This run uses the IHP SG13G2 PDK with a modified .lib file. The gates' delay, capacitance and power values were changed, so the results differ from those of the original IHP SG13G2. The other PDK files (.lef, .gds, wire RC) are unchanged.

<file path="src/rtl/sobel_frame_ctrl_if.sv">
// Pixel-stream handshake and window-control bundle between a pixel source and the Sobel frame controller.
interface sobel_frame_ctrl_if;
    logic       iDVAL;
    logic       iSOF;
    logic       iFilter;
    logic       oSHIFT;
    logic       oDVAL;
    logic [9:0] oX;
    logic [9:0] oY;
    logic [3:0] oEdge;
    logic       oFilter;
    logic       oBusy;
    logic       oFrameDone;
    logic       oErr;

    modport master (
        output iDVAL, iSOF, iFilter,
        input  oSHIFT, oDVAL, oX, oY, oEdge, oFilter, oBusy, oFrameDone, oErr
    );

    modport slave (
        input  iDVAL, iSOF, iFilter,
        output oSHIFT, oDVAL, oX, oY, oEdge, oFilter, oBusy, oFrameDone, oErr
    );
endinterface

</file>
<file path="src/rtl/sobel_frame_ctrl.sv">
// Frame sequencer for a 3x3 Sobel line-window: fills WIDTH+1 pixels, streams, then flushes the tail.
// Optional macro SOBEL_CTRL_OVERRUN_EN: flags (sticky oErr) and drops input arriving during FLUSH.
module sobel_frame_ctrl #(
    parameter int WIDTH  = 640,
    parameter int HEIGHT = 480
) (
    input  logic iCLK,
    input  logic iRST,
    sobel_frame_ctrl_if.slave bus
);
    localparam logic [18:0] FILL_PIX  = 19'(WIDTH + 1);
    localparam logic [18:0] FRAME_PIX = 19'(WIDTH * HEIGHT);

    typedef enum logic [1:0] {IDLE, FILL, RUN, FLUSH} state_t;

    state_t      state, state_nxt;
    logic [18:0] cnt;
    logic [9:0]  x_q, y_q;
    logic        filt_q;
    logic        done_q;
    logic        shift, dval;

    // SOF in FLUSH is never a frame start: dropped with the overrun option, ignored without it
    logic sof_hit, x_last, y_last, frame_end;
    assign sof_hit   = bus.iDVAL && bus.iSOF && (state != FLUSH);
    assign x_last    = (x_q == 10'(WIDTH - 1));
    assign y_last    = (y_q == 10'(HEIGHT - 1));
    assign frame_end = (state == FLUSH) && x_last && y_last;

    always_ff @(posedge iCLK or negedge iRST) begin
        if (!iRST) state <= IDLE;
        else       state <= state_nxt;
    end

    always_comb begin
        state_nxt = state;
        if (sof_hit) begin
            state_nxt = FILL;
        end else begin
            case (state)
                FILL:    if (bus.iDVAL && cnt == FILL_PIX - 19'd1)  state_nxt = RUN;
                RUN:     if (bus.iDVAL && cnt == FRAME_PIX - 19'd1) state_nxt = FLUSH;
                FLUSH:   if (frame_end)                             state_nxt = IDLE;
                default: state_nxt = state;
            endcase
        end
    end

    // An aborting SOF in RUN starts a new frame, so it produces no output pixel
    always_comb begin
        shift = 1'b0;
        dval  = 1'b0;
        case (state)
            IDLE:  shift = sof_hit;
            FILL:  shift = bus.iDVAL;
            RUN: begin
                shift = bus.iDVAL;
                dval  = bus.iDVAL && !bus.iSOF;
            end
            FLUSH: begin
                shift = 1'b1;
                dval  = 1'b1;
            end
            default: ;
        endcase
    end

    always_ff @(posedge iCLK or negedge iRST) begin
        if (!iRST) begin
            cnt    <= '0;
            x_q    <= '0;
            y_q    <= '0;
            filt_q <= 1'b0;
            done_q <= 1'b0;
        end else begin
            done_q <= frame_end;
            if (sof_hit) begin
                cnt    <= 19'd1;
                x_q    <= '0;
                y_q    <= '0;
                filt_q <= bus.iFilter;
            end else begin
                case (state)
                    FILL: if (bus.iDVAL) cnt <= cnt + 19'd1;
                    RUN: if (bus.iDVAL) begin
                        cnt <= cnt + 19'd1;
                        if (x_last) begin
                            x_q <= '0;
                            y_q <= y_q + 10'd1;
                        end else begin
                            x_q <= x_q + 10'd1;
                        end
                    end
                    FLUSH: begin
                        if (frame_end) begin
                            cnt <= '0;
                            x_q <= '0;
                            y_q <= '0;
                        end else if (x_last) begin
                            x_q <= '0;
                            y_q <= y_q + 10'd1;
                        end else begin
                            x_q <= x_q + 10'd1;
                        end
                    end
                    default: ;
                endcase
            end
        end
    end

`ifdef SOBEL_CTRL_OVERRUN_EN
    logic err_q;
    always_ff @(posedge iCLK or negedge iRST) begin
        if (!iRST)                                err_q <= 1'b0;
        else if (state == FLUSH && bus.iDVAL)     err_q <= 1'b1;
    end
    assign bus.oErr = err_q;
`else
    assign bus.oErr = 1'b0;
`endif

    assign bus.oSHIFT     = shift;
    assign bus.oDVAL      = dval;
    assign bus.oX         = x_q;
    assign bus.oY         = y_q;
    assign bus.oEdge      = {(y_q == 10'd0), y_last, x_last, (x_q == 10'd0)};
    assign bus.oFilter    = filt_q;
    assign bus.oBusy      = (state != IDLE);
    assign bus.oFrameDone = done_q;
endmodule

</file>
<file path="src/flat_wrapper.sv">
// flat-port wrapper written by rule: the top's interface ports become plain ports
module sobel_frame_ctrl_flat 
#(
    parameter int WIDTH  = 640,
    parameter int HEIGHT = 480
)
  (iCLK, iRST, bus_iDVAL, bus_iSOF, bus_iFilter, bus_oSHIFT, bus_oDVAL, bus_oX, bus_oY, bus_oEdge, bus_oFilter, bus_oBusy, bus_oFrameDone, bus_oErr);
  sobel_frame_ctrl_if bus_i ();
  input  logic iCLK;
  input  logic iRST;
  input wire logic [$bits(bus_i.iDVAL)-1:0] bus_iDVAL;
  input wire logic [$bits(bus_i.iSOF)-1:0] bus_iSOF;
  input wire logic [$bits(bus_i.iFilter)-1:0] bus_iFilter;
  output wire logic [$bits(bus_i.oSHIFT)-1:0] bus_oSHIFT;
  output wire logic [$bits(bus_i.oDVAL)-1:0] bus_oDVAL;
  output wire logic [$bits(bus_i.oX)-1:0] bus_oX;
  output wire logic [$bits(bus_i.oY)-1:0] bus_oY;
  output wire logic [$bits(bus_i.oEdge)-1:0] bus_oEdge;
  output wire logic [$bits(bus_i.oFilter)-1:0] bus_oFilter;
  output wire logic [$bits(bus_i.oBusy)-1:0] bus_oBusy;
  output wire logic [$bits(bus_i.oFrameDone)-1:0] bus_oFrameDone;
  output wire logic [$bits(bus_i.oErr)-1:0] bus_oErr;
  assign bus_i.iDVAL = bus_iDVAL;
  assign bus_i.iSOF = bus_iSOF;
  assign bus_i.iFilter = bus_iFilter;
  assign bus_oSHIFT = bus_i.oSHIFT;
  assign bus_oDVAL = bus_i.oDVAL;
  assign bus_oX = bus_i.oX;
  assign bus_oY = bus_i.oY;
  assign bus_oEdge = bus_i.oEdge;
  assign bus_oFilter = bus_i.oFilter;
  assign bus_oBusy = bus_i.oBusy;
  assign bus_oFrameDone = bus_i.oFrameDone;
  assign bus_oErr = bus_i.oErr;
  sobel_frame_ctrl #(.WIDTH(WIDTH), .HEIGHT(HEIGHT)) u_core (.iCLK(iCLK), .iRST(iRST), .bus(bus_i));
endmodule
</file>
<file path="config.mk">
export PLATFORM = ihp-sg13g2
export DESIGN_NAME = sobel_frame_ctrl_flat
export DESIGN_NICKNAME = d
export VERILOG_FILES = /design/src/rtl/sobel_frame_ctrl_if.sv /design/src/rtl/sobel_frame_ctrl.sv /design/src/flat_wrapper.sv
export SDC_FILE = /design/constraint.sdc
export NUM_CORES = 1
export LEC_CHECK = 0
export BUFFER_PORTS_ARGS = -buffer_cell sg13g2_buf_2
export CAP_MARGIN = 20
export CORE_MARGIN = 20
export CORE_UTILIZATION = 33
export DETAILED_ROUTE_END_ITERATION = 8
export LIB_FILES = /design/modified/sg13g2_stdcell_typ_1p20V_25C.lib
export SYNTH_ARGS = -nofsm -noshare
export SYNTH_HDL_FRONTEND = slang
export SYNTH_SLANG_ARGS = --single-unit
</file>
<file path="constraint.sdc">
create_clock -name iCLK -period 3 [get_ports iCLK]
set_input_delay 0.15 -clock iCLK [delete_from_list [all_inputs] [get_ports iCLK]]
set_output_delay 0.15 -clock iCLK [all_outputs]
set_load 0.02 [all_outputs]
</file>
<file path="ihp-sg13g2_excerpts/config.mk">
# Some lines of ihp-sg13g2/config.mk
# The design's config.mk overrides what is set with ?=.
export DONT_USE_CELLS += \
sg13g2_lgcp_1 \
sg13g2_sighold \
sg13g2_slgcp_1 \
sg13g2_dfrbp_2
export IO_PLACER_V ?= Metal2
export IO_PLACER_H ?= Metal3
export MIN_ROUTING_LAYER    ?= Metal2
export MAX_ROUTING_LAYER    ?= Metal5
</file>
<file path="ihp-sg13g2_excerpts/tech.lef">
# Some lines of ihp-sg13g2/lef/sg13g2_tech.lef
LAYER Metal1
  TYPE ROUTING ;
  DIRECTION HORIZONTAL ;
  PITCH 0.42 ;
  WIDTH 0.16 ;
END Metal1
LAYER Metal2
  TYPE ROUTING ;
  DIRECTION VERTICAL ;
  PITCH 0.48 ;
  WIDTH 0.20 ;
END Metal2
LAYER Metal3
  TYPE ROUTING ;
  DIRECTION HORIZONTAL ;
  PITCH 0.42 ;
  WIDTH 0.20 ;
END Metal3
LAYER Metal4
  TYPE ROUTING ;
  DIRECTION VERTICAL ;
  PITCH 0.48 ;
  WIDTH 0.20 ;
END Metal4
LAYER Metal5
  TYPE ROUTING ;
  DIRECTION HORIZONTAL ;
  PITCH 0.42 ;
  WIDTH 0.20 ;
END Metal5
# Some lines of ihp-sg13g2/lef/sg13g2_stdcell.lef
SITE CoreSite
  CLASS CORE ;
  SIZE 0.48 BY 3.78 ;
END CoreSite
</file>
<file path="ihp-sg13g2_excerpts/setRC.tcl">
# Some lines of ihp-sg13g2/setRC.tcl
# Resistance in kohm and capacitance in pF, per um of wire. Final timing uses extracted values instead.
set_layer_rc -layer Metal2 -resistance 2.53519E-03 -capacitance 1.69121E-04
set_layer_rc -layer Metal3 -resistance 1.54329E-03 -capacitance 1.82832E-04
set_layer_rc -layer Metal4 -resistance 6.31424E-04 -capacitance 1.66454E-04
set_layer_rc -layer Metal5 -resistance 6.84051E-04 -capacitance 8.57431E-05
set_wire_rc -signal -resistance 2.07259E-03 -capacitance 1.73072E-04
set_wire_rc -clock -resistance 2.48603E-03 -capacitance 1.44812E-04
</file>
<file path="ihp-sg13g2_excerpts/modified/cells.lib">
/* modified .lib (not the original values) */
/* An excerpt, not the whole library; the values are the modified ones that the flow read. It holds,
   for a selection of cell families, the type with the most total area after synthesis of the first
   run. It also covers part of the worst setup path after synthesis of the first run. Delay tables
   are given for some arcs of that path, cut to the rows and columns near its slews and loads. Of an
   arc's conditions, only those that set its delay on the path are kept. The other tables are
   samples, cut to their first index points. Other cells, attributes and tables are omitted. */
/* /design/modified/sg13g2_stdcell_typ_1p20V_25C.lib (modified) */
library (sg13g2_stdcell_typ_1p20V_25C) {
  delay_model : table_lookup;
  capacitive_load_unit (1,pf);
  leakage_power_unit : "1pW";
  time_unit : "1ns";
  voltage_unit : "1V";
  nom_voltage : 1.2;
  power_lut_template (POWER_7x7ds1) {
    variable_1 : input_transition_time;
    variable_2 : total_output_net_capacitance;
  }
  lu_table_template (TIMING_DELAY_7x7ds1) {
    variable_1 : input_net_transition;
    variable_2 : total_output_net_capacitance;
  }
  power_lut_template (passive_POWER_7x1ds1) {
    variable_1 : input_transition_time;
  }
  cell (sg13g2_a21oi_1) {
    area : 9.072;
    cell_leakage_power : 60.6728;
    pin (Y) {
      direction : "output";
      function : "!((A1*A2)+B1)";
      max_capacitance : 0.3;
      timing () {
        related_pin : "A1";
        timing_sense : negative_unate;
        timing_type : combinational;
        cell_rise (TIMING_DELAY_7x7ds1) {
          index_1 ("0.0186, 0.0966");
          index_2 ("0.001, 0.0234, 0.039");
          values ( \
            "0.0455029, 0.173342, 0.260674", \
            "0.0704684, 0.204827, 0.29257" \
          );
        }
      }
      internal_power () {
        related_pin : "B1";
        rise_power (POWER_7x7ds1) {
          index_1 ("0.0186, 0.0966, 0.174");
          index_2 ("0.001, 0.0234");
          values ( \
            "0.0015213, 0.00182483", \
            "0.00148097, 0.00165601", \
            "0.00158544, 0.00160408" \
          );
        }
      }
    }
    pin (A1) {
      direction : "input";
      capacitance : 0.00427977;
    }
    pin (A2) {
      direction : "input";
      capacitance : 0.00433028;
    }
    pin (B1) {
      direction : "input";
      capacitance : 0.00408717;
    }
  }
  cell (sg13g2_and2_1) {
    area : 9.072;
    cell_leakage_power : 82.566;
    pin (X) {
      direction : "output";
      function : "(A*B)";
      max_capacitance : 0.3;
      timing () {
        related_pin : "A";
        timing_sense : positive_unate;
        timing_type : combinational;
        cell_rise (TIMING_DELAY_7x7ds1) {
          index_1 ("0.0186, 0.0966");
          index_2 ("0.001, 0.0234");
          values ( \
            "0.0596677, 0.121574", \
            "0.0886385, 0.151421" \
          );
        }
      }
    }
    pin (A) {
      direction : "input";
      capacitance : 0.00368671;
    }
    pin (B) {
      direction : "input";
      capacitance : 0.00367737;
    }
  }
  cell (sg13g2_buf_1) {
    area : 7.2576;
    cell_leakage_power : 52.9522;
    pin (X) {
      direction : "output";
      function : "A";
      max_capacitance : 0.3;
      timing () {
        related_pin : "A";
        timing_sense : positive_unate;
        timing_type : combinational;
        cell_rise (TIMING_DELAY_7x7ds1) {
          index_1 ("0.0186, 0.0966");
          index_2 ("0.001, 0.0234, 0.039");
          values ( \
            "0.0611321, 0.141837, 0.195436", \
            "0.102058, 0.18355, 0.237236" \
          );
        }
      }
    }
    pin (A) {
      direction : "input";
      capacitance : 0.00316875;
    }
  }
  cell (sg13g2_dfrbpq_1) {
    area : 48.9888;
    cell_leakage_power : 433.939;
    pin (Q) {
      direction : "output";
      function : "IQ";
      max_capacitance : 0.3;
      timing () {
        related_pin : "CLK";
        timing_sense : non_unate;
        timing_type : rising_edge;
        cell_rise (TIMING_DELAY_7x7ds1) {
          index_1 ("0.0186, 0.0966");
          index_2 ("0.039, 0.0648, 0.108");
          values ( \
            "0.286062, 0.363681, 0.492787", \
            "0.327385, 0.404618, 0.533808" \
          );
        }
      }
    }
    pin (CLK) {
      direction : "input";
      capacitance : 0.00315744;
      internal_power () {
        rise_power (passive_POWER_7x1ds1) {
          index_1 ("0.0186, 0.0966, 0.174");
          values ( \
            "0.00596527, 0.00575667, 0.00577093" \
          );
        }
      }
    }
    pin (D) {
      direction : "input";
      capacitance : 0.00161837;
    }
    pin (RESET_B) {
      direction : "input";
      capacitance : 0.00579879;
    }
    ff (IQ,IQN) {
      clear : "RESET_B'";
      clocked_on : "CLK";
      next_state : "D";
    }
  }
  cell (sg13g2_inv_1) {
    area : 5.4432;
    cell_leakage_power : 47.2524;
    pin (Y) {
      direction : "output";
      function : "!(A)";
      max_capacitance : 0.3;
      timing () {
        related_pin : "A";
        timing_sense : negative_unate;
        timing_type : combinational;
        cell_rise (TIMING_DELAY_7x7ds1) {
          index_1 ("0.0186, 0.0966, 0.174");
          index_2 ("0.001, 0.0234");
          values ( \
            "0.0234438, 0.0967825", \
            "0.0454101, 0.145212", \
            "0.0563836, 0.183574" \
          );
        }
      }
    }
    pin (A) {
      direction : "input";
      capacitance : 0.00349829;
    }
  }
  cell (sg13g2_mux2_1) {
    area : 18.144;
    cell_leakage_power : 224.168;
    pin (X) {
      direction : "output";
      function : "(!S*A0)+(S*A1)";
      max_capacitance : 0.3;
      timing () {
        related_pin : "A0";
        timing_sense : positive_unate;
        timing_type : combinational;
        cell_rise (TIMING_DELAY_7x7ds1) {
          index_1 ("0.0186, 0.0966");
          index_2 ("0.001, 0.0234");
          values ( \
            "0.0769849, 0.1458", \
            "0.111591, 0.18073" \
          );
        }
      }
    }
    pin (A0) {
      direction : "input";
      capacitance : 0.00330885;
    }
    pin (A1) {
      direction : "input";
      capacitance : 0.00343269;
    }
    pin (S) {
      direction : "input";
      capacitance : 0.00600987;
    }
  }
  cell (sg13g2_nand4_1) {
    area : 10.8864;
    cell_leakage_power : 59.5217;
    pin (Y) {
      direction : "output";
      function : "!(A*B*C*D)";
      max_capacitance : 0.3;
      timing () {
        related_pin : "A";
        timing_sense : negative_unate;
        timing_type : combinational;
        cell_fall (TIMING_DELAY_7x7ds1) {
          index_1 ("0.0966, 0.174, 0.3294");
          index_2 ("0.001, 0.0234, 0.039");
          values ( \
            "0.126591, 0.409642, 0.596547", \
            "0.154589, 0.460172, 0.648254", \
            "0.194659, 0.551492, 0.748931" \
          );
        }
      }
      timing () {
        related_pin : "D";
        timing_sense : negative_unate;
        timing_type : combinational;
        cell_fall (TIMING_DELAY_7x7ds1) {
          index_1 ("0.3294, 0.6408");
          index_2 ("0.001, 0.0234, 0.039");
          values ( \
            "0.231785, 0.538103, 0.730462", \
            "0.285204, 0.642013, 0.847554" \
          );
        }
      }
    }
    pin (A) {
      direction : "input";
      capacitance : 0.00292845;
    }
    pin (B) {
      direction : "input";
      capacitance : 0.00307055;
    }
    pin (C) {
      direction : "input";
      capacitance : 0.00308965;
    }
    pin (D) {
      direction : "input";
      capacitance : 0.00305933;
    }
  }
  cell (sg13g2_nor2_1) {
    area : 7.2576;
    cell_leakage_power : 41.4618;
    pin (Y) {
      direction : "output";
      function : "!(A+B)";
      max_capacitance : 0.3;
      internal_power () {
        related_pin : "B";
        rise_power (POWER_7x7ds1) {
          index_1 ("0.0186, 0.0966, 0.174");
          index_2 ("0.001, 0.0234, 0.039");
          values ( \
            "0.00145998, 0.00173305, 0.00173469", \
            "0.00140546, 0.0015675, 0.00159072", \
            "0.00150617, 0.00155305, 0.00156549" \
          );
        }
      }
    }
    pin (A) {
      direction : "input";
      capacitance : 0.00410492;
    }
    pin (B) {
      direction : "input";
      capacitance : 0.00394073;
    }
  }
  cell (sg13g2_nor3_1) {
    area : 9.072;
    pin (Y) {
      direction : "output";
      function : "!(A+B+C)";
      max_capacitance : 0.3;
      timing () {
        related_pin : "A";
        timing_sense : negative_unate;
        timing_type : combinational;
        cell_rise (TIMING_DELAY_7x7ds1) {
          index_1 ("0.3294, 0.6408");
          index_2 ("0.001, 0.0234, 0.039");
          values ( \
            "0.199626, 0.524189, 0.725124", \
            "0.234552, 0.619073, 0.834749" \
          );
        }
      }
    }
    pin (A) {
      direction : "input";
      capacitance : 0.00406482;
    }
    pin (B) {
      direction : "input";
      capacitance : 0.00408005;
    }
    pin (C) {
      direction : "input";
      capacitance : 0.00391333;
    }
  }
  cell (sg13g2_o21ai_1) {
    area : 9.072;
    cell_leakage_power : 59.5208;
    pin (Y) {
      direction : "output";
      function : "!((A1+A2)*B1)";
      max_capacitance : 0.3;
      timing () {
        related_pin : "A1";
        timing_sense : negative_unate;
        timing_type : combinational;
        cell_rise (TIMING_DELAY_7x7ds1) {
          index_1 ("0.0186, 0.0966, 0.174");
          index_2 ("0.001, 0.0234");
          values ( \
            "0.0735256, 0.24599", \
            "0.104883, 0.281635", \
            "0.125272, 0.312142" \
          );
        }
      }
    }
    pin (A1) {
      direction : "input";
      capacitance : 0.00374242;
    }
    pin (A2) {
      direction : "input";
      capacitance : 0.00370807;
    }
    pin (B1) {
      direction : "input";
      capacitance : 0.00356269;
    }
  }
  cell (sg13g2_or4_1) {
    area : 14.5152;
    cell_leakage_power : 57.0901;
    pin (X) {
      direction : "output";
      function : "(A+B+C+D)";
      max_capacitance : 0.3;
      timing () {
        related_pin : "A";
        timing_sense : positive_unate;
        timing_type : combinational;
        cell_rise (TIMING_DELAY_7x7ds1) {
          index_1 ("0.0186, 0.0966");
          index_2 ("0.001, 0.0234");
          values ( \
            "0.0952455, 0.193439", \
            "0.155988, 0.253966" \
          );
        }
      }
    }
    pin (A) {
      direction : "input";
      capacitance : 0.00375238;
    }
    pin (B) {
      direction : "input";
      capacitance : 0.00362087;
    }
    pin (C) {
      direction : "input";
      capacitance : 0.00357337;
    }
    pin (D) {
      direction : "input";
      capacitance : 0.00345432;
    }
  }
  cell (sg13g2_tielo) {
    area : 7.2576;
    cell_leakage_power : 32.3949;
    pin (L_LO) {
      direction : "output";
      function : "0";
    }
  }
  cell (sg13g2_xor2_1) {
    area : 14.5152;
    cell_leakage_power : 97.953;
    pin (X) {
      direction : "output";
      function : "(A^B)";
      max_capacitance : 0.3;
      timing () {
        related_pin : "B";
        timing_sense : positive_unate;
        timing_type : combinational;
        when : "!A";
        cell_fall (TIMING_DELAY_7x7ds1) {
          index_1 ("0.0966, 0.174, 0.3294");
          index_2 ("0.001, 0.0234, 0.039");
          values ( \
            "0.176119, 0.274018, 0.329741", \
            "0.20949, 0.309852, 0.366242", \
            "0.2568, 0.362061, 0.418557" \
          );
        }
      }
    }
    pin (A) {
      direction : "input";
      capacitance : 0.0064347;
    }
    pin (B) {
      direction : "input";
      capacitance : 0.00575188;
    }
  }
}
</file>
(results with the modified .lib)
* The excerpt's cells in the synthesized netlist of the first run
** Instances and area
- dfrbpq_1 :: number 43, area of all instances 2106.5 sq um
- nor2_1 :: number 33, area of all instances 239.5 sq um
- a21oi_1 :: number 26, area of all instances 235.9 sq um
- nand4_1 :: number 21, area of all instances 228.6 sq um
- o21ai_1 :: number 23, area of all instances 208.7 sq um
- xor2_1 :: number 9, area of all instances 130.6 sq um
- inv_1 :: number 23, area of all instances 125.2 sq um
- and2_1 :: number 10, area of all instances 90.7 sq um
- nor3_1 :: number 10, area of all instances 90.7 sq um
- mux2_1 :: number 4, area of all instances 72.6 sq um
- buf_1 :: number 9, area of all instances 65.3 sq um
- or4_1 :: number 3, area of all instances 43.5 sq um
- tielo :: number 1, area of all instances 7.3 sq um
- other types (17) :: number 96, area of all instances 957.7 sq um
- total :: number 311, area of all instances 4602.8 sq um

* Slew, load and delay along the worst setup path after synthesis of the first run
OpenSTA, ideal clock, no wires.
** Launch
- Path kind :: reg2reg
- Launch clock arrival :: 0.0000 ns
** Arcs
- dfrbpq_1 :: arc CLK -> Q, edges rise -> rise, input transition 0.0000 ns, fanout 8, output load 0.0445 pF, cell delay 0.2927 ns
- nand4_1 :: arc A -> Y, edges rise -> fall, input transition 0.2025 ns, fanout 5, output load 0.0242 pF, cell delay 0.4866 ns
- nor3_1 :: arc A -> Y, edges fall -> rise, input transition 0.4650 ns, fanout 7, output load 0.0253 pF, cell delay 0.5912 ns
- nand4_1 :: arc D -> Y, edges rise -> fall, input transition 0.5408 ns, fanout 1, output load 0.0057 pF, cell delay 0.3389 ns
- xor2_1 :: arc B -> X, edges fall -> fall, input transition 0.2409 ns, fanout 1, output load 0.0038 pF, cell delay 0.2429 ns
- nor2_1 :: arc B -> Y, edges fall -> rise, input transition 0.1266 ns, fanout 1, output load 0.0016 pF, cell delay 0.0968 ns
** End of the path
- Arrival time :: 2.0491 ns
- Data required time :: 2.8551 ns
- Path slack :: 0.8060 ns

(results with the modified .lib)
==> results by group, run 1 <==
STA
  • Fin Hold WS: 38.3 ps
  • RSZ-0062 raised after global routing: false
  • Max_slew headroom: 73.8%
  • Slew Limit Fails: 0
  • Final WS setup: 674 ps
  • Final Cycle Share: 77.5%
  • Tightest Pin Transition: 658 ps
  • Pins over their fanout limit: 0
  • Final Setup Violations: 0
  • Final hold violation count: 0
  • Fmax: 430 MHz
  • Tmin final: 2330 ps
  • Worst Skew: 11.1 ps
  • Final TNS setup: 0 ps

Clocking
  • # hold bufs at CTS: 0
  • CTS tree: built
  • Worst skew pair latency: 320 ps
  • PostCTS Resize Cnt: 0
  • Post-CTS setup buffers: 0
  • Clock buffer depth: 2
  • H-tree depth: 3
  • CTS Sinks: 43
  • Num CTS Buffers: 9
  • Clock Pin Slew Worst Setup and Hold Paths: 60 ps
  • CTS root buffer: buf_4

Critical path
  • Critical Path RT: 3140 ps
  • Crit-path max FO: 8
  • Setup crit start kind: register
  • Arr. time, crit path: 2470 ps
  • Crit Path Class: register to register
  • Critical path capture point type: register

GRT
  • Largest net degree at the start of global routing: 9
  • Overflow after GRT: 0
  • Initial antenna violation count: 0
  • Number of global-route vias before repair: 2,384
  • First-pass GRT wire length: 15,300 um
  • GRT Overall Usage: 5.41%

Synth
  • Synth unique cells: 30
  • Area share of xor/xnor cells in the synthesized design: 3.78%
  • Multiplexer share of the synthesized area: 1.58%
  • Post-synthesis simple-gate area fraction: 32.0%
  • Post-synthesis average cell area: 14.8 um2
  • Register area share after synthesis: 45.8%
  • Area share of the largest cell type after synthesis: 45.8%
  • Post-synthesis compound-gate area fraction: 12.4%
  • Synth area leaders: dfrbpq_1, nor2_1, a21oi_1
  • Cell accounting for the most synthesized area: dfrbpq_1
  • Mapped Cells: 311
  • Main combinational cell family by area after synthesis: simple AND/OR/NAND/NOR gates
  • Warnings from Yosys: 1
  • Syn_nets: 316
  • Synth Register Bits: 43
  • Cell area after synthesis: 0.00460 mm2

Placement
  • HPWL after detailed placement: 7290 um
  • RD Place Congestion: 0.463
  • Place WS: 730 ps
  • Port bufs: 33

Run status
  • Status: complete, no violations

Detailed routing
  • DRC Markers: 0
  • Vias: 2,434
  • DR WL/cell: 26.3 um
  • DR vias/cell: 6.56
  • Initial drt markers: 180
  • Drt pass-1 iters: 4
  • Aggregate routed wire length: 9740 um
  • ANT nets after route: 0

Cells and area
  • Area grow syn2layout: 12.2%
  • Final net count: 373
  • Share of cells above drive strength 1: 12.1%
  • N_diodes: 0
  • Fillers: 876

Pwr
  • Maximum vdd ir drop: 0.00309 V
  • P_leak: 299 nW
  • Pwr Density: 238 mW/mm2

Die
  • Core area: 0.0133 mm2
  • # Taps: 0
  • Die area: 0.0250 mm2
  • Row count: 30
  • Die X: 158 um
  • # IOs: 35
  • Starting Density: 34.5%
  • Die Height: 158 um

Min path
  • Worst hold path class: primary input to register

Job
  • MaxCap Viol Count: 0
synthesized netlist by cell type (all sizes together):
library cell  number
or3                2
xnor2              3
a21oi             26
dfrbpq            43
nor2              33
xor2               9
nand2             24
nand3b             2
nor4              10
tielo              1
nor2b              5
buf               10
and4               3
or2                4
o21ai             23
a221oi             1
and3               7
nand4             21
mux2               4
nor3              10
and2              10
nand2b             3
or4                3
inv               23
a22oi              9
a21o               1
nand3             21
critical path, cell delays in order, from the launching register on:
cell and delay (ps):
dfrbpq_1 310, nand4_1 380, buf_1 230, nor3_1 330, nand3_1 570, inv_1 220, nor3_1 120
power breakdown:
part           internal, mW  switching, mW
logic                 0.107          0.239
clock network         0.113          0.151
registers             0.504          0.114
total                 0.724          0.504
layout make-up:
| cell class | count | area, um2 | area share (%) |
|---|---|---|---|
| inverter | 23 | 125 | 2.42 |
| tie | 1 | 7.26 | 0.141 |
| multi-input combinational | 234 | 2290 | 44.3 |
| timing repair buffer | 56 | 468 | 9.07 |
| clock buffer | 14 | 167 | 3.23 |
| sequential | 43 | 2110 | 40.8 |
kinds of logic (layout without fill, tap and decap cells):
| family | after synthesis | in the layout |
|---|---|---|
| xor+xnor | 12 | 12 |
| other cells | 1 | 1 |
| buf+inv | 33 | 93 |
| flops | 43 | 43 |
| mux | 4 | 4 |
| compound gates | 60 | 60 |
| simple gates | 158 | 158 |
registers in the layout (all words and copies together), names as in the netlist:
signal / flops
u_core.bus.oY: 10
u_core.bus.oX: 10
u_core.bus.oFrameDone: 1
u_core.cnt: 19
u_core.bus.oFilter: 1
u_core.state: 2
routing by layer:
layer	GRT usage, %	routed length (um)	up-vias
Metal5	0	0	-
Metal2	13.3	5010	1132
Metal3	8.80	4520	43
Metal4	0	207	0
Metal1	-	-	1259
final timing paths:
kind / start / to / slack (ps) / cells past startpoint
worst max-delay path: u_core.bus.oX[0] / u_core.state[1] / 670 / 6
worst max register to register: u_core.bus.oX[0] / u_core.state[1] / 670 / 6
min in group asynchronous: iRST / u_core.bus.oFilter / 60 / 1
max in group asynchronous: iRST / u_core.cnt[10] / 2170 / 3
worst min-delay path: bus_iFilter / u_core.bus.oFilter / 40 / 2
worst min register to register: u_core.bus.oFilter / u_core.bus.oFilter / 350 / 1
placed cells by master (no fill, tap or decap):
master    count
dfrbpq_1     43
buf_2        34
nor2_1       33
buf_1        27
a21oi_1      26
nand2_1      24
inv_1        23
o21ai_1      23
nand4_1      21
nand3_1      21
nor3_1       10
and2_1       10
nor4_1        9
xor2_1        9
a22oi_1       9
buf_4         9
and3_1        7
or2_1         4
nor2b_1       4
mux2_1        4
or4_1         3
xnor2_1       3
and4_1        3
nand2b_1      3
nand3b_1      2
or3_1         2
nor4_2        1
a21o_1        1
a221oi_1      1
nor2b_2       1
tielo         1
metrics by stage:
step	cell area (um2)	total power, mW	util [%]	cells
4_1_cts	5160	1.24	38.7	371
2_1_floorplan	4600	0.826	-	311
3_3_place_gp	5000	0.962	37.5	357
3_5_place_dp	5000	0.970	37.5	357
6_report	5160	1.23	38.7	371
5_1_grt	5160	1.31	38.7	371
(Power assumes the default switching activity.)
==> run 2: changes to the inputs <==
clock period = 2.27 ns   (was 3 ns; I/O delays follow)
(results with the modified .lib)
==> results by group, run 2 (synthesis gave the netlist of run 1 again) <==
Detailed routing
  • DRT Metal2 WL: 4760 um (was 5010 um)
  • DR vias/cell: 6.49 (was 6.56)
  • Metal4 WL: 215 um (was 207 um)
  • Drt pass-1 iters: 4 (unchanged)
  • DR WL/cell: 24.6 um (was 26.3 um)
  • DRC Markers: 0 (unchanged)
  • Initial drt markers: 118 (was 180)
  • Aggregate routed wire length: 9330 um (was 9740 um)
  • Highest routed layer: Metal4 (unchanged)
  • Wire length on Metal3: 4350 um (was 4520 um)
  • ANT nets after route: 0 (unchanged)
  • Vias: 2,465 (was 2,434)

Placement
  • RD Place Congestion: 0.464 (was 0.463)
  • Port bufs: 33 (unchanged)
  • Placed Instance Area: 0.00505 mm2 (was 0.00500 mm2)
  • HPWL after detailed placement: 7140 um (was 7290 um)

STA
  • Tmin final: 2140 ps (was 2330 ps)
  • Final hold violation count: 0 (unchanged)
  • Tightest Pin Transition: 637 ps (was 658 ps)
  • Final Setup Violations: 0 (unchanged)
  • Final TNS setup: 0 ps (unchanged)
  • Max_slew headroom: 74.6% (was 73.8%)
  • Final Cycle Share: 94.2% (was 77.5%)
  • Fmax: 467 MHz (was 430 MHz)
  • Slew Limit Fails: 0 (unchanged)
  • Worst Skew: 7.04 ps (was 11.1 ps)
  • Pins over their fanout limit: 0 (unchanged)

Die
  • # Taps: 0 (unchanged)
  • Die X: 158 um (unchanged)
  • Die Height: 158 um (unchanged)
  • Core area: 0.0133 mm2 (unchanged)
  • Row count: 30 (unchanged)
  • Starting Density: 34.5% (unchanged)
  • Die area: 0.0250 mm2 (unchanged)
  • # IOs: 35 (unchanged)

Cells and area
  • Max reg flops: 19 (unchanged)
  • Final net count: 382 (was 373)
  • Final Cell Area: 0.00525 mm2 (was 0.00516 mm2)
  • Commonest cells after routing, fill and taps aside: dfrbpq_1, buf_1, nor2_1, buf_2, a21oi_1 (was dfrbpq_1, buf_2, nor2_1)
  • Final core area utilization: 39.4% (was 38.7%)
  • Largest Register: u_core.cnt (unchanged)
  • N_diodes: 0 (unchanged)
  • Share of cells above drive strength 1: 12.1% (about the same)
  • Multi-input gate area: 0.00231 mm2 (was 0.00229 mm2)
  • Fillers: 847 (was 876)
  • Commonest non-fill, non-tap cell in the layout: dfrbpq_1 (unchanged)
  • Sequential Area: 0.00211 mm2 (unchanged)
  • Area grow syn2layout: 14.2% (was 12.2%)

Critical path
  • CP max stage delay: 440 ps (was 570 ps)
  • Family with the most delay on the worst path: simple AND/OR/NAND/NOR gates (unchanged)
  • Buf+Inv Stages, Crit Path: 1 (was 2)
  • Setup crit start kind: register (unchanged)
  • Crit-path slowest cell: nand3_1 (unchanged)
  • Critical Path RT: 2450 ps (was 3140 ps)
  • R2r setup slk: 130 ps (was 670 ps)
  • Crit Path Class: register to register (unchanged)
  • Critical path capture point type: register (unchanged)
  • Arr. time, crit path: 2320 ps (was 2470 ps)
  • Crit-path max FO: 6 (was 8)
  • Crit-path cells: nand3_1 > nor3_1 > buf_1 > nand4_1 > xor2_1 > nor2_1 (was nand4_1 > buf_1 > nor3_1 > nand3_1 > inv_1 > nor3_1)

GRT
  • GRT Overall Usage: 5.14% (was 5.41%)
  • Initial antenna violation count: 0 (unchanged)
  • Overflow after GRT: 0 (unchanged)
  • First-pass GRT wire length: 14,500 um (was 15,300 um)
  • Number of global-route vias before repair: 2,384 (unchanged)
  • Largest net degree at the start of global routing: 9 (unchanged)

Pwr
  • Maximum vdd ir drop: 0.00307 V (was 0.00309 V)
  • Sw power: 662 uW (was 504 uW)
  • Switch share: 40.8% (was 41.0%)
  • Pwr Density: 309 mW/mm2 (was 238 mW/mm2)
  • Clock power share: 21.3% (was 21.5%)
  • P_int: 961 uW (was 724 uW)
  • Combinational fraction of design power: 28.4% (was 28.2%)
  • Part of the power in registers: 50.3% (about the same)
  • P_leak: 298 nW (was 299 nW)
  • Pwr Total: 1.62 mW (was 1.23 mW)

Clocking
  • Post-CTS setup buffers: 0 (unchanged)
  • CTS tree: built (unchanged)
  • Clock Pin Slew Worst Setup and Hold Paths: 60 ps (about the same)
  • Num CTS Buffers: 9 (unchanged)
  • CTS root buffer: buf_4 (unchanged)
  • H-tree depth: 3 (unchanged)
  • CTS Sinks: 43 (unchanged)
  • Clock buffer depth: 2 (unchanged)
  • Worst skew pair latency: 330 ps (was 320 ps)

Job
  • MaxCap Viol Count: 0 (unchanged)

Run status
  • Status: complete, no violations (unchanged)

Min path
  • Worst hold path class: primary input to async pin (was primary input to register)
-- run 2: cell types whose count changed in the layout (fill, tap and decap cells not counted), sizes merged --
cell,previous run,this run
buf,70,78
dlygate4sd3,0,1
-- run 2: per-layer routing --
layer,vias to the layer above,GRT usage [%]
Metal1,1279,-
Metal2,1142,12.7
Metal3,44,8.30
Metal4,0,0
Metal5,-,0
-- run 2: area by class of cell --
| cell class | count | area share [%] |
|---|---|---|
| inverters | 23 | 2.38 |
| tie cells | 1 | 0.138 |
| repair buffers | 65 | 10.3 |
| clock buffers | 14 | 3.18 |
| flip-flops and latches | 43 | 40.1 |
| multi-input cells | 234 | 43.9 |
-- run 2: worst paths after layout --
path	start	to	depth (start not counted)
max	u_core.bus.oX[4]	u_core.bus.oY[3]	6
min	iRST	u_core.cnt[16]	1
max reg2reg	u_core.bus.oX[4]	u_core.bus.oY[3]	6
min reg2reg	u_core.bus.oFilter	u_core.bus.oFilter	1
max in group asynchronous	iRST	u_core.bus.oY[2]	3
min in group iCLK	bus_iDVAL	u_core.cnt[0]	3
-- run 2: worst register-to-register path, stage delays in order, from the launching register on --
cell      delay, ps
dfrbpq_1        280
nand3_1         450
nor3_1          350
buf_1           280
nand4_1         280
xor2_1          250
nor2_1          110
-- run 2: repair_timing --
action / in CTS / in global routing
endpoints found under the hold margin: 1 / 0
endpoints found under the setup margin: 0 / 8
hold buffers: 1 / 0
resized for setup: 0 / 2
-- run 2: power groups by stage --
stage | Clock (mW) | Combinational (mW) | Sequential, mW
2_1_floorplan | 0 | 0.275 | 0.816
3_3_place_gp | 0 | 0.450 | 0.822
3_5_place_dp | 0 | 0.460 | 0.825
4_1_cts | 0.352 | 0.464 | 0.817
5_1_grt | 0.384 | 0.513 | 0.834
6_report | 0.346 | 0.461 | 0.816
-- run 2: stage by stage --
stage | cells | setup WS, ps | hold WS, ps
after floorplan | 311 | 76.0 | 218
after global placement | 365 | 280 | 330
after detailed placement | 365 | 165 | 326
after CTS | 380 | 129 | 64.2
after global routing | 380 | -1.12 | 51.3
final | 380 | 131 | 60.9
==> run 3: changes to the inputs <==
GPL_TIMING_DRIVEN = 0   (was unset)
(results with the modified .lib)
==> results by group, run 3 (synthesis gave the netlist of run 1 again) <==
Critical path
  • Crit-path max FO: 8 (was 6)
  • Setup crit start kind: register (unchanged)
  • R2r setup slk: 150 ps (was 130 ps)
  • Critical path capture point type: register (unchanged)
  • Crit-path most repeated cell: nand3_1
  • Arr. time, crit path: 2300 ps (was 2320 ps)
  • CP max stage delay: 520 ps (was 440 ps)
  • Crit-path cells: nand3_1 > buf_2 > nor3_1 > nand3_1 > buf_1 > nand4_1 > nand3_1 (was nand3_1 > nor3_1 > buf_1 > nand4_1 > xor2_1 > nor2_1)
  • Critical Path RT: 2450 ps (about the same)
  • Crit Path Class: register to register (unchanged)
  • Crit-path slowest cell: nor3_1 (was nand3_1)

Cells and area
  • Largest Register: u_core.cnt (unchanged)
  • Area grow syn2layout: 16.4% (was 14.2%)
  • Fillers: 847 (unchanged)
  • Commonest non-fill, non-tap cell in the layout: dfrbpq_1 (unchanged)
  • Final net count: 391 (was 382)
  • Share of cells above drive strength 1: 14.4% (was 12.1%)
  • N_diodes: 0 (unchanged)
  • Commonest cells after routing, fill and taps aside: dfrbpq_1, buf_2, buf_1 (was dfrbpq_1, buf_1, nor2_1, buf_2, a21oi_1)
  • Final non-filler cell total: 389 (was 380)
  • Max reg flops: 19 (unchanged)
  • Final Cell Area: 0.00536 mm2 (was 0.00525 mm2)

STA
  • Slew Limit Fails: 0 (unchanged)
  • Final Setup Violations: 0 (unchanged)
  • Final hold violation count: 0 (unchanged)
  • Final Cycle Share: 93.3% (was 94.2%)
  • Tightest Pin Transition: 631 ps (was 637 ps)
  • Worst Skew: 9.76 ps (was 7.04 ps)
  • Fmax: 472 MHz (was 467 MHz)
  • Tmin final: 2120 ps (was 2140 ps)
  • Final WS setup: 151 ps (was 131 ps)
  • Pins over their fanout limit: 0 (unchanged)
  • Max_slew headroom: 74.8% (was 74.6%)

Placement
  • Port bufs: 33 (unchanged)
  • RD Place Congestion: 0.464 (about the same)
  • Placed Instance Area: 0.00503 mm2 (was 0.00505 mm2)
  • HPWL after detailed placement: 7270 um (was 7140 um)
  • Number of instances in the placed design: 361 (was 365)
  • Place WS: -602 ps (was 165 ps)

Die
  • Starting Density: 34.5% (unchanged)
  • Die area: 0.0250 mm2 (unchanged)
  • Die X: 158 um (unchanged)
  • # Taps: 0 (unchanged)
  • Die Height: 158 um (unchanged)
  • Core area: 0.0133 mm2 (unchanged)
  • # IOs: 35 (unchanged)
  • Row count: 30 (unchanged)

Clocking
  • CTS root buffer: buf_4 (unchanged)
  • Clock buffer depth: 2 (unchanged)
  • CTS tree: built (unchanged)
  • CTS Sinks: 43 (unchanged)
  • Num CTS Buffers: 9 (unchanged)
  • H-tree depth: 3 (unchanged)
  • Clock Pin Slew Worst Setup and Hold Paths: 70 ps (was 60 ps)
  • Worst skew pair latency: 320 ps (was 330 ps)

GRT
  • GRT Overall Usage: 5.49% (was 5.14%)
  • Number of global-route vias before repair: 2,511 (was 2,384)
  • Initial antenna violation count: 0 (unchanged)
  • Largest net degree at the start of global routing: 9 (unchanged)
  • First-pass GRT wire length: 15,600 um (was 14,500 um)
  • Overflow after GRT: 0 (unchanged)

Pwr
  • Maximum vdd ir drop: 0.00664 V (was 0.00307 V)
  • Part of the power in registers: 49.6% (was 50.3%)
  • Switch share: 41.4% (was 40.8%)
  • Sw power: 680 uW (was 662 uW)
  • Pwr Total: 1.64 mW (was 1.62 mW)
  • P_int: 964 uW (was 961 uW)
  • Pwr Density: 307 mW/mm2 (was 309 mW/mm2)
  • Clock power share: 21.4% (was 21.3%)
  • P_leak: 295 nW (was 298 nW)
  • Combinational fraction of design power: 29.0% (was 28.4%)

Detailed routing
  • DR vias/cell: 6.69 (was 6.49)
  • Initial drt markers: 213 (was 118)
  • ANT nets after route: 0 (unchanged)
  • Metal4 WL: 492 um (was 215 um)
  • Aggregate routed wire length: 10,200 um (was 9330 um)
  • DR WL/cell: 26.3 um (was 24.6 um)
  • DRT Metal2 WL: 4970 um (was 4760 um)
  • Vias: 2,604 (was 2,465)
  • Wire length on Metal3: 4760 um (was 4350 um)
  • DRC Markers: 0 (unchanged)
  • Drt pass-1 iters: 4 (unchanged)

Run status
  • Status: complete, no violations (unchanged)

Min path
  • Worst hold path class: primary input to async pin (unchanged)

Job
  • MaxCap Viol Count: 0 (unchanged)
[run 3: changes by cell type in the layout (fill, tap and decap cells not counted), sizes merged]
cell | previous run | this run
buf | 78 | 87
[run 3: final timing paths]
kind                                    startpoint                  to  depth (start not counted)
worst min register to register  u_core.bus.oFilter  u_core.bus.oFilter                          1
min in group iCLK                        bus_iDVAL       u_core.cnt[0]                          3
worst max-delay path              u_core.bus.oX[4]    u_core.bus.oY[8]                          7
worst max register to register    u_core.bus.oX[4]    u_core.bus.oY[8]                          7
worst min-delay path                          iRST       u_core.cnt[9]                          1
max in group asynchronous                     iRST       u_core.cnt[1]                          3
[run 3: power by group through the flow]
| stage | combinational (mW) | sequential (mW) | clock, mW |
|---|---|---|---|
| 2_1_floorplan | 0.275 | 0.816 | 0 |
| 4_1_cts | 0.479 | 0.812 | 0.365 |
| 3_5_place_dp | 0.470 | 0.821 | 0 |
| 3_3_place_gp | 0.444 | 0.817 | 0 |
| 6_report | 0.478 | 0.816 | 0.352 |
| 5_1_grt | 0.530 | 0.833 | 0.394 |
[run 3: layout make-up]
| type | instances | area, um2 | area share [%] |
|---|---|---|---|
| plain buffers | 10 | 74.4 | 1.39 |
| clock buffers | 14 | 167 | 3.12 |
| inverters | 23 | 125 | 2.34 |
| multi-input cells | 234 | 2330 | 43.5 |
| flip-flops and latches | 43 | 2110 | 39.3 |
| tie cells | 1 | 7.26 | 0.135 |
| repair buffers | 64 | 544 | 10.2 |
[run 3: what timing repair did]
| action | in CTS | in global routing |
|---|---|---|
| pin swaps | 2 | 7 |
| resized for setup | 3 | 4 |
| setup buffers | 4 | 9 |
| hold buffers | 1 | 0 |
| endpoints found under the setup margin | 28 | 27 |
| endpoints found under the hold margin | 1 | 0 |
[run 3: metal layers]
metal   part of all wire [%]  vias to the layer above  track usage, %
Metal1                     -                     1295               -
Metal2                    49                     1209            12.9
Metal3                    47                      100            9.28
Metal4                   4.8                        0           0.204
Metal5                     0                        -               0
[run 3: metrics by stage]
step	utilization [%]	hold slack, ps	TNS [ps]
finish	40.2	10.3	0
global route	40.2	4.46	-50.2
CTS	39.5	18.4	-148
detailed placement	37.7	327	-7910
global placement	36.8	327	-6140
floorplan	-	218	0
[run 3: critical path, delay by kind of cell, from the launching register on]
family,cells,cell delay (ps)
and+or+nand+nor,5,1260
buffers and inverters,2,420
DFF,1,300
